===== src/rtl/traffic_pkg.sv =====
// traffic_pkg: state encodings and lamp constants shared by the traffic-light controller and its display stage
package traffic_pkg;
  typedef enum logic [2:0] {
    S_MG     = 3'd0,
    S_MY     = 3'd1,
    S_SG     = 3'd2,
    S_SY     = 3'd3,
    S_NIGHT  = 3'd4,
    S_ALLRED = 3'd5
  } state_e;
  localparam logic [2:0] LAMP_R   = 3'b100;
  localparam logic [2:0] LAMP_Y   = 3'b010;
  localparam logic [2:0] LAMP_G   = 3'b001;
  localparam logic [2:0] LAMP_OFF = 3'b000;
endpackage


===== src/rtl/bin2bcd_99.sv =====
// bin2bcd_99: combinational 0..99 binary to two-digit BCD; in bin[6:0], out bcd[7:0]={tens,units}
module bin2bcd_99 (
  input  logic [6:0] bin,
  output logic [7:0] bcd
);
  assign bcd = {4'(bin / 7'd10), 4'(bin % 7'd10)};
endmodule


===== src/rtl/traffic_light_ctrl.sv =====
// traffic_light_ctrl: two-road light sequencer; in clkin, rst_N, tick_in, night_mode, emergency; out main_lamp, side_lamp, count_bcd, phase
module traffic_light_ctrl
  import traffic_pkg::*;
#(
  parameter logic [6:0] GREEN_MAIN = 7'd25,
  parameter logic [6:0] GREEN_SIDE = 7'd15,
  parameter logic [6:0] YELLOW     = 7'd3
) (
  input  logic       clkin,
  input  logic       rst_N,
  input  logic       tick_in,
  input  logic       night_mode,
  input  logic       emergency,
  output logic [2:0] main_lamp,
  output logic [2:0] side_lamp,
  output logic [7:0] count_bcd,
  output logic [2:0] phase
);
  state_e     state_q, state_d, nxt;
  logic [6:0] cnt_q, cnt_d;
  logic       flash_q, flash_d;
  logic       tick_d_q;
  logic       tick;
  logic [1:0] seq_nx;
  function automatic logic [6:0] dur(input state_e s);
    return (s == S_MY || s == S_SY) ? YELLOW : s == S_SG ? GREEN_SIDE : GREEN_MAIN;
  endfunction
  assign tick = tick_in & ~tick_d_q;
  always_comb begin
    seq_nx  = state_q[1:0] + 2'd1;
    nxt     = state_e'({1'b0, seq_nx});
    state_d = state_q;
    cnt_d   = cnt_q;
    flash_d = 1'b0;
    if (emergency) begin
      state_d = S_ALLRED;
      cnt_d   = '0;
    end else if (night_mode) begin
      state_d = S_NIGHT;
      cnt_d   = '0;
      flash_d = (state_q == S_NIGHT) & (flash_q ^ tick);
    end else if (state_q[2]) begin
      state_d = S_MG;
      cnt_d   = GREEN_MAIN;
    end else if (tick) begin
      state_d = cnt_q == 7'd1 ? nxt : state_q;
      cnt_d   = cnt_q == 7'd1 ? dur(nxt) : cnt_q - 7'd1;
    end
  end
  always_ff @(posedge clkin) begin
    tick_d_q <= tick_in;
    if (!rst_N) begin
      state_q <= S_MG;
      cnt_q   <= GREEN_MAIN;
      flash_q <= 1'b0;
    end else begin
      state_q <= state_d;
      cnt_q   <= cnt_d;
      flash_q <= flash_d;
    end
  end
  assign main_lamp = state_q == S_ALLRED ? LAMP_R :
                     state_q == S_NIGHT  ? {1'b0, flash_q, 1'b0} :
                     state_q == S_MG     ? LAMP_G :
                     state_q == S_MY     ? LAMP_Y : LAMP_R;
  assign side_lamp = state_q == S_ALLRED ? LAMP_R :
                     state_q == S_NIGHT  ? {1'b0, flash_q, 1'b0} :
                     state_q == S_SG     ? LAMP_G :
                     state_q == S_SY     ? LAMP_Y : LAMP_R;
  assign phase = state_q;
  bin2bcd_99 u_bcd (
    .bin(cnt_q),
    .bcd(count_bcd)
  );
endmodule


===== config.mk =====
export PLATFORM = ihp-sg13g2
export DESIGN_NAME = traffic_light_ctrl
export DESIGN_NICKNAME = d
export VERILOG_FILES = /design/src/rtl/traffic_pkg.sv /design/src/rtl/bin2bcd_99.sv /design/src/rtl/traffic_light_ctrl.sv
export SDC_FILE = /design/constraint.sdc
export NUM_CORES = 1
export LEC_CHECK = 0
export BUFFER_PORTS_ARGS = -buffer_cell sg13g2_buf_2
export CAP_MARGIN = 5
export CORE_MARGIN = 20
export CORE_UTILIZATION = 45
export CTS_CLUSTER_DIAMETER = 60
export DETAILED_ROUTE_END_ITERATION = 6
export GPL_ROUTABILITY_DRIVEN = 0
export GPL_TIMING_DRIVEN = 0
export PLACE_DENSITY = 0.74
export SETUP_SLACK_MARGIN = 0.4
export SLEW_MARGIN = 20
export SYNTH_ARGS = -nofsm -noshare
export SYNTH_HDL_FRONTEND = slang
export SYNTH_SLANG_ARGS = --single-unit

===== constraint.sdc =====
create_clock -name clkin -period 1.4 [get_ports clkin]
set_clock_uncertainty 0.05 [all_clocks]
set_input_delay 0 -clock clkin [delete_from_list [all_inputs] [get_ports clkin]]
set_output_delay 0 -clock clkin [all_outputs]
set_load 0.1 [all_outputs]

==> results of run 1 <==
## cell usage after synthesis (all sizes together) (3+ instances only)
cell type and instances:
nand4 3, and2 6, nand3 17, nor4 3
buf 9, dfrbpq 12, inv 9, o21ai 15
a221oi 4, nand2 13, nor3 8, xnor2 6
nor2b 9, nor2 15, nand2b 6, a21oi 13
## worst paths after layout
path	from	end	slack [ns]	cells past startpoint
worst max-delay path	cnt_q[4]	count_bcd[1]	-0.006	9
worst min register to register	flash_q	flash_q	0.31	2
worst min-delay path	night_mode	flash_q	0.02	4
worst max register to register	cnt_q[3]	cnt_q[4]	0.20	9
## stage by stage
| stage | cells | setup TNS [ns] | setup WS (ns) |
|---|---|---|---|
| after floorplan | 167 | -1.345 | -1.006 |
| after global placement | 188 | 0 | 0.1650 |
| after detailed placement | 198 | -0.08660 | -0.08660 |
| after CTS | 235 | 0 | 0.06162 |
| after global routing | 253 | -0.1773 | -0.09794 |
| final | 253 | -0.005781 | -0.005781 |
## routing by layer
layer	up-vias	track usage (%)	routed length, µm
Metal3	95	8.591	2337
Metal1	733	-	-
Metal5	-	0	2
Metal4	2	0.5712	554
Metal2	675	19.55	3046
## area by class of cell
class / instances / area, µm² / share of cell area, %
Timing Repair Buffer: 82 / 1116 / 32.71
Multi-Input combinational cell: 125 / 1332 / 39.04
Clock buffer: 4 / 34.47 / 1.011
Sequential cell: 12 / 602.4 / 17.66
Inverter: 9 / 59.88 / 1.755
Buffer: 9 / 179.6 / 5.266
Tie cell: 12 / 87.09 / 2.553
## worst reg2reg max path, delay by kind of cell (launching register included)
kind            cells  stage delay (ns)
compound gates      2             0.12
buf+inv             4             0.36
flops               1             0.23
simple gates        3             0.31
## flip-flops by register name, indices dropped and copies added (netlist names)
register	cells
phase	3
cnt_q	7
flash_q	1
tick_d_q	1
## kinds of logic (layout without fill, tap and decap cells)
logic type	after synthesis	after routing	synth area share [%]
buffers and inverters	18	104	8.624
multiplexers	2	2	1.835
flip-flops	12	12	29.72
AND/OR/NAND/NOR	83	83	37.89
other	1	12	0.3670
XOR/XNOR	7	7	5.138
AO/OA/AOI/OAI	33	33	16.42
## repair_timing
item                                    in CTS  in global routing
hold buffers                                 3                  0
setup buffers                               30                 18
endpoints found under the setup margin      21                 19
hold endpoints to repair                     7                  0
pin swaps                                   11                 15
resized for setup                           57                 26
## power groups by stage
stage / registers, mW / logic [mW] / clock network [mW]
after floorplan: 0.501 / 0.183 / 0
after global placement: 0.489 / 0.238 / 0
after detailed placement: 0.488 / 0.248 / 0
after CTS: 0.476 / 0.326 / 0.126
after global routing: 0.477 / 0.394 / 0.140
final: 0.478 / 0.376 / 0.124
==> results.toml, run 1 <==
[layout]
fillers = 131
nets = 259
final_cell_mix = "40 x buf_1, 24 x buf_2, 20 x buf_8"
syn2layout_area_growth_pct = 72.48
layout_commonest_cell = "buf_1"
utilization_pct = 85.77
stdcell_area_mm2 = 0.003411
antenna_cells = 0
layout-drive-gt1-share_pct = 36.36

[sta]
holdWs_ns = 0.02491
fin_ws_ns = -0.005781
fin_crit_ns = 1.406
slew_violations = 0
finalSetupViolCount = 1
drv_fanout = 0
finalHoldViolCount = 0
tightest_slew_ns = 0.2787
period_share_pct = 100.4
slew_headroom_pct = 88.88
fmax_ghz = 0.7113
rsz0062_at_grt = "yes"

[run_status]
violations = "setup timing"
status = "finished with violations"

[worst_hold_path]
min_path_type = "primary input to register"

[routing]
num_vias = 1505
wl_per_cell_um = 23.48
drc = 0
viasPerCell = 5.949
firstDrtPassIters = 4
drtIter0Drc = 239
wl_mm = 5.941
final_antenna_net_count = 0

[global_route]
antenna_found_initial = 0
grt_use_total_pct = 6.794
grt_max_degree = 9
grt_pass1_wl_mm = 8.481
grt_pass1_vias = 1376
overflow = 0

[clock_tree]
cts-root-buf = "buf_2"
htree_levels = 1
clk_pin_slew_ns = 0.08
clockBufferDepth = 2
cts_tree = "built"
numCtsBuffers = 3
clock_latency_ns = 0.17
clock_sinks = 12

[floorplanning]
fp-row-count = 16
coreArea_mm2 = 0.003977
ioPinCount = 22
taps = 0
die-area_mm2 = 0.01130
fp.dieH_um = 106.3
start_util_pct = 49.73
die_x_um = 106.3

[worst_setup_path]
critPathTopFamily = "buffers and inverters"
crit_arrival_ns = 1.36
slowest_delay_ns = 0.21
path_class = "register to output port"
critical_path.endpoint_type = "output port"
critPathLaunchType = "register"
critical_path_buf_inv_count = 4
cp_max_fo = 6
cpMaxStageDelayCell = "dfrbpq_2"
cp.required_ns = 1.35
path_cells = "buf_8 -> buf_16 -> nand2b_2 -> buf_1 -> o21ai_1 -> a221oi_1 -> o21ai_1 -> xnor2_1 -> buf_8"

[synthesis]
synth_ff_type = "dfrbpq_1"
synth_top_area_share_pct = 29.72
synth.avg_cell_area_um2 = 12.68
synth_warnings = 1
ys_ff_latch = 12
synthesis.area_mm2 = 0.001978
seq_area_frac_synth_pct = 29.72
ys_types = 27
syn-instance-count = 156
synth.largest_area_cell = "dfrbpq_1"
synth_area_leaders = "dfrbpq_1 30%, nand3_1 7.8%, o21ai_1 6.9%"

[placed_design]
dp_hpwl_mm = 3.342
placedInstanceArea_mm2 = 0.002419
port_buffers = 21

[power_and_ir_drop]
p_int_mw = 0.6875
vdd_drop_max_mv = 3.917
p_comb_share_pct = 38.4
clkPwrFrac_pct = 12.7
power.switching_mw = 0.2904
power_mw = 0.9779
powerDensity_mw_per_mm2 = 286.7
pwr-share-seq_pct = 48.9
p_leak_nw = 76.75
power_switching_share_pct = 29.69

[flow_run]
drv_cap = 0
Power figures use the tool's default switching activity.
==> run 2, diff against run 1 <==
- ABC_AREA: unset -> 1
- CORE_AREA: unset -> 20 20 83 86
- CORE_MARGIN: 20 -> unset
- CORE_UTILIZATION: 45 -> unset
- DIE_AREA: unset -> 0 0 103 106
- PLACE_DENSITY: 0.74 -> 0.73
==> run 2 against run 1 <==
Compared with the run above:
- the run still ends with setup timing unresolved
- wire length down 16%
- worst setup slack worse by 0.21 ns
- cell count shrank 9.1%
- flip-flop and latch count unchanged
- highest routed layer is now Metal4
==> results.toml, run 2 <==
[floorplanning]
fp.dieH_um = 106
die-area_mm2 = 0.01092
taps = 0
ioPinCount = 22
start_util_pct = 44.86
coreArea_mm2 = 0.003774
die_x_um = 103
fp-row-count = 16

[worst_setup_path]
critPathLaunchType = "register"
crit_path_frequent_cell = "nand2_2"
slowest_delay_ns = 0.24
path_class = "register to output port"
crit_arrival_ns = 1.57
cp_max_fo = 4
path_cells = "inv_4 -> nand3_1 -> nand3_1 -> nand2_2 -> nand2_2 -> nand2_2 -> nand3_1 -> nand2_2 -> nand2_2 -> nand2_2 -> nand2_2 -> nand2_2 -> nand2_2 -> nand2_2 -> nand2_2 -> nand2_2 -> nand2_2 -> buf_8"
cp.required_ns = 1.35
critical_path.endpoint_type = "output port"
cpMaxStageDelayCell = "dfrbpq_2"

[placed_design]
dpl.cell_count = 178
port_buffers = 21
placedInstanceArea_mm2 = 0.002070
dp_hpwl_mm = 2.838

[sta]
tightest_slew_ns = 0.2167
period_share_pct = 115.6
finalSetupViolCount = 4
fin_crit_ns = 1.619
fmax_ghz = 0.6177
fin_ws_ns = -0.2190
fin_tns_setup_ns = -0.8295
finalHoldViolCount = 0
rsz0062_at_grt = "yes"
drv_fanout = 0
slew_violations = 0
slew_headroom_pct = 91.36

[layout]
syn2layout_area_growth_pct = 78.78
fin_cells = 230
layout_commonest_cell = "buf_1"
final_cell_mix = "37 x buf_1, 26 x nand2_2, 17 x buf_2"
nets = 236
utilization_pct = 80.19
regMostFlops = "cnt_q"
antenna_cells = 0
layout-drive-gt1-share_pct = 44.78
stdcell_area_mm2 = 0.003026
largest_reg_flops = 7

[synthesis]
synth_commonest_cells = "22 x nand2_1, 19 x inv_1, 15 x nor2_1"
synth_warnings = 1
seq_area_frac_synth_pct = 34.73
synth.largest_area_cell = "dfrbpq_1"
ys_ff_latch = 12
synth.avg_cell_area_um2 = 11.76
synth_area_leaders = "dfrbpq_1 35%, nand2_1 9.4%, nand2_2 7.7%"
ys_types = 23
synthesis.area_mm2 = 0.001693
synth_top_area_share_pct = 34.73
synth.most_common_cell = "nand2_1"
synth_ff_type = "dfrbpq_1"
syn-instance-count = 144

[routing]
drc = 0
wl_metal4_um = 361
num_vias = 1281
final_antenna_net_count = 0
firstDrtPassIters = 4
wl_per_cell_um = 21.68
viasPerCell = 5.570
drtIter0Drc = 80
wl_metal3_mm = 1.856
wl_metal2_mm = 2.769
wl_mm = 4.987

[power_and_ir_drop]
p_leak_nw = 77.05
vdd_drop_max_mv = 4.957
power_mw = 1.035
powerDensity_mw_per_mm2 = 342.0

[run_status]
status = "finished with violations"
violations = "setup timing"

[global_route]
grt_use_total_pct = 5.741
antenna_found_initial = 0
grt_max_degree = 9
overflow = 0
grt_pass1_wl_mm = 7.056
grt_pass1_vias = 1132

[clock_tree]
clock_latency_ns = 0.17
htree_levels = 1
cts_tree = "built"
clockBufferDepth = 2
numCtsBuffers = 3
clock_sinks = 12
clk_pin_slew_ns = 0.08
cts-root-buf = "buf_2"

[flow_run]
drv_cap = 0

[worst_hold_path]
min_path_type = "primary input to register"
==> run 2: cell count changes after synthesis, sizes merged, moves of 2 or more <==
| cell | change |
|---|---|
| mux2 | -2 |
| and2 | -5 |
| xnor2 | -4 |
| nand2 | +21 |
| a221oi | -4 |
| o21ai | -10 |
| nand3 | -5 |
| inv | +14 |
| nor2b | -7 |
| nand2b | -4 |
| buf | -6 |
==> run 2: path summary, 6_finish.rpt <==
kind                  from      endpoint  slack [ns]  cells after the start
setup reg to reg  cnt_q[2]      cnt_q[6]        0.09                     11
hold / removal     tick_in       flash_q        0.12                      5
hold reg to reg   cnt_q[5]      cnt_q[5]        0.30                      2
setup / recovery  cnt_q[4]  count_bcd[2]       -0.22                     18
==> run 2: routing by layer <==
metal | share of wire (%) | GRT usage [%]
Metal5 | 0 | 0
Metal4 | 7.2 | 0
Metal3 | 37 | 7.439
Metal2 | 56 | 17.01
==> run 2: report_power, final <==
part	switching [mW]	total, mW	internal [mW]
Clock	0.0735	0.124	0.0510
Combinational	0.250	0.429	0.179
Sequential	0.00987	0.482	0.472
Total	0.333	1.04	0.702
==> run 2: logic make-up after synthesis <==
kind of cell,after synthesis,share of synthesized area (%)
simple gates,82,42.12
flops,12,34.73
compound gates,20,10.82
buf+inv,26,9.325
xor+xnor,3,2.572
other cells,1,0.4287
==> run 2: what timing repair did <==
item | 4_1_cts | 5_1_grt
pin swaps | 9 | 17
endpoints found under the setup margin | 20 | 21
endpoints found under the hold margin | 10 | 0
resized for setup | 51 | 30
hold buffers | 5 | 0
setup buffers | 29 | 14
==> run 2: area by class of cell <==
class                      instances  area (µm²)
buffer                             3       54.43
clock buffer                       4       34.47
fill                             164       747.5
inverter                          23       161.5
multi-input combinational        105        1107
sequential                        12       606.0
tie                               12       87.09
timing repair buffer              71       976.1
==> run 2: critical path, delay by kind of cell, from the launching register on <==
family                 cells  cell delay (ns)
and+or+nand+nor           16             1.03
DFF                        1             0.24
buffers and inverters      2             0.15
==> run 2: through the flow <==
step                      setup WS (ns)  hold WS (ns)
after detailed placement        -0.1437       0.04878
after CTS                       -0.1689       0.09142
after floorplan                  -1.034      -0.01777
after global routing            -0.3717        0.1266
after global placement         -0.04195       0.04779
final                           -0.2190        0.1185
==> run 3, diff against run 2 <==
- BUFFER_PORTS_ARGS: -buffer_cell sg13g2_buf_2 -> -buffer_cell sg13g2_buf_4
- SETUP_SLACK_MARGIN: 0.4 -> 0.05
==> run 3 against run 2 <==
Compared with the run above:
- the flow still finishes with violations (setup timing)
- via count down 12%
- largest cell class unchanged
- non-clock buffer count down 19
- power down 9.2%
- wire length down 22%
- sequential power about the same
- highest routed layer is now Metal5
- cell count down 8.3%
- sequential share of layout area up 3.4 points
- register-to-register slack better by 0.07 ns
- clock-buffer cell count unchanged
==> results.toml, run 3 (synthesis gave the netlist of run 2 again) <==
[floorplanning]
coreArea_mm2 = 0.003774
fp-row-count = 16
taps = 0
die_x_um = 103
start_util_pct = 44.86
fp.dieH_um = 106
ioPinCount = 22
die-area_mm2 = 0.01092

[sta]
fin_ws_ns = -0.2008
fin_crit_ns = 1.601
slew_violations = 0
rsz0062_at_grt = "yes"
finalHoldViolCount = 0
slew_headroom_pct = 87.98
finalSetupViolCount = 4
period_share_pct = 114.3
holdWs_ns = 0.2536
fmax_ghz = 0.6247
drv_fanout = 0
tightest_slew_ns = 0.3014

[routing]
wl_per_cell_um = 18.40
num_vias = 1133
firstDrtPassIters = 4
drc = 0
viasPerCell = 5.370
wl_mm = 3.883
final_antenna_net_count = 0
drtIter0Drc = 56

[global_route]
grt_pass1_vias = 1056
overflow = 0
grt_max_degree = 9
grt_use_total_pct = 4.971
antenna_found_initial = 0
grt_pass1_wl_mm = 6.127

[worst_setup_path]
slowest_delay_ns = 0.23
cp.required_ns = 1.35
critPathLaunchType = "register"
cp_max_fo = 5
critical_path.endpoint_type = "output port"
crit_path_frequent_cell = "nand2_2"
cpMaxStageDelayCell = "dfrbpq_2"
path_cells = "inv_4 -> nand2_2 -> nand3_1 -> nand2_2 -> nand2_2 -> nand2_2 -> nand2_2 -> nand2_2 -> nand2_2 -> nand2_2 -> nand2_1 -> nand2_1 -> nand2_2 -> nand2_2 -> nand2_2 -> nand2_1 -> nand2_1 -> nand2_2 -> buf_8"
path_class = "register to output port"
crit_arrival_ns = 1.55

[layout]
nets = 217
regMostFlops = "cnt_q"
stdcell_area_mm2 = 0.002562
largest_reg_flops = 7
syn2layout_area_growth_pct = 51.34
fin_cells = 211
layout-drive-gt1-share_pct = 32.23
antenna_cells = 0
final_cell_mix = "25 x buf_1, 18 x nand2_1, 16 x nand2_2, 16 x inv_1, 16 x buf_4"
layout_commonest_cell = "buf_1"

[run_status]
violations = "setup timing"
status = "finished with violations"

[worst_hold_path]
min_path_type = "primary input to register"

[clock_tree]
clockBufferDepth = 2
cts-root-buf = "buf_2"
htree_levels = 1
clock_sinks = 12
numCtsBuffers = 3
clock_latency_ns = 0.17
cts_tree = "built"
clk_pin_slew_ns = 0.06

[placed_design]
dp_hpwl_mm = 2.788
dpl.cell_count = 178
placedInstanceArea_mm2 = 0.002152
port_buffers = 21

[power_and_ir_drop]
power_mw = 0.9393
powerDensity_mw_per_mm2 = 366.7
vdd_drop_max_mv = 4.214
p_leak_nw = 94.27

[flow_run]
drv_cap = 0
-- run 3: cell types whose count changed in the layout (fill, tap and decap cells not counted), sizes merged --
cell         previous run  this run
buf                    73        55
dlygate4sd3             5         4
-- run 3: worst paths after layout --
check        startpoint            to  slack [ns]  cells after the start
max            cnt_q[6]  count_bcd[2]       -0.20                     19
min             tick_in      tick_d_q        0.25                      2
max reg2reg    cnt_q[0]      cnt_q[6]        0.16                      9
min reg2reg     flash_q       flash_q        0.31                      3
-- run 3: critical path: cells and delay by family, from the launching register on --
family,cells,cell delay [ns]
and+or+nand+nor,17,1.00
DFF,1,0.23
buffers and inverters,2,0.15
-- run 3: where the power goes --
part           total [mW]  switching, mW  internal (mW)
logic               0.338          0.217          0.121
registers           0.480        0.00845          0.472
clock network       0.122         0.0706         0.0509
total               0.939          0.296          0.643
-- run 3: through the flow --
stage            TNS, ns  util, %  setup slack, ns
2_1_floorplan     -2.774        -           -1.034
3_3_place_gp   -0.002262    56.63        -0.002262
3_5_place_dp    -0.09730    57.02         -0.06476
4_1_cts          -0.4800    66.73          -0.1360
5_1_grt           -1.287    67.88          -0.3432
6_report         -0.7135    67.88          -0.2008
-- run 3: timing repair --
action,4_1_cts,5_1_grt
hold buffers,4,0
setup buffers,27,4
cloned,0,0
resized for setup,13,10
endpoints found under the setup margin,5,10
endpoints found under the hold margin,6,0
pin swaps,4,0
-- run 3: cell type report --
class	instances	area, µm²
buffer	3	45.36
clock buffer	4	34.47
fill	197	1212
inverter	23	145.2
multi-input combinational	105	999.7
sequential	12	600.6
tie	12	87.09
timing repair buffer	52	649.6
-- run 3: routing by layer --
metal | wire length (µm) | vias to the layer above | share of wire (%) | GRT usage, %
Metal1 | - | 600 | - | -
Metal2 | 2158 | 498 | 56 | 14.62
Metal3 | 1489 | 33 | 38 | 6.287
Metal4 | 231 | 2 | 5.9 | 0.3218
Metal5 | 3 | - | 0.077 | 0
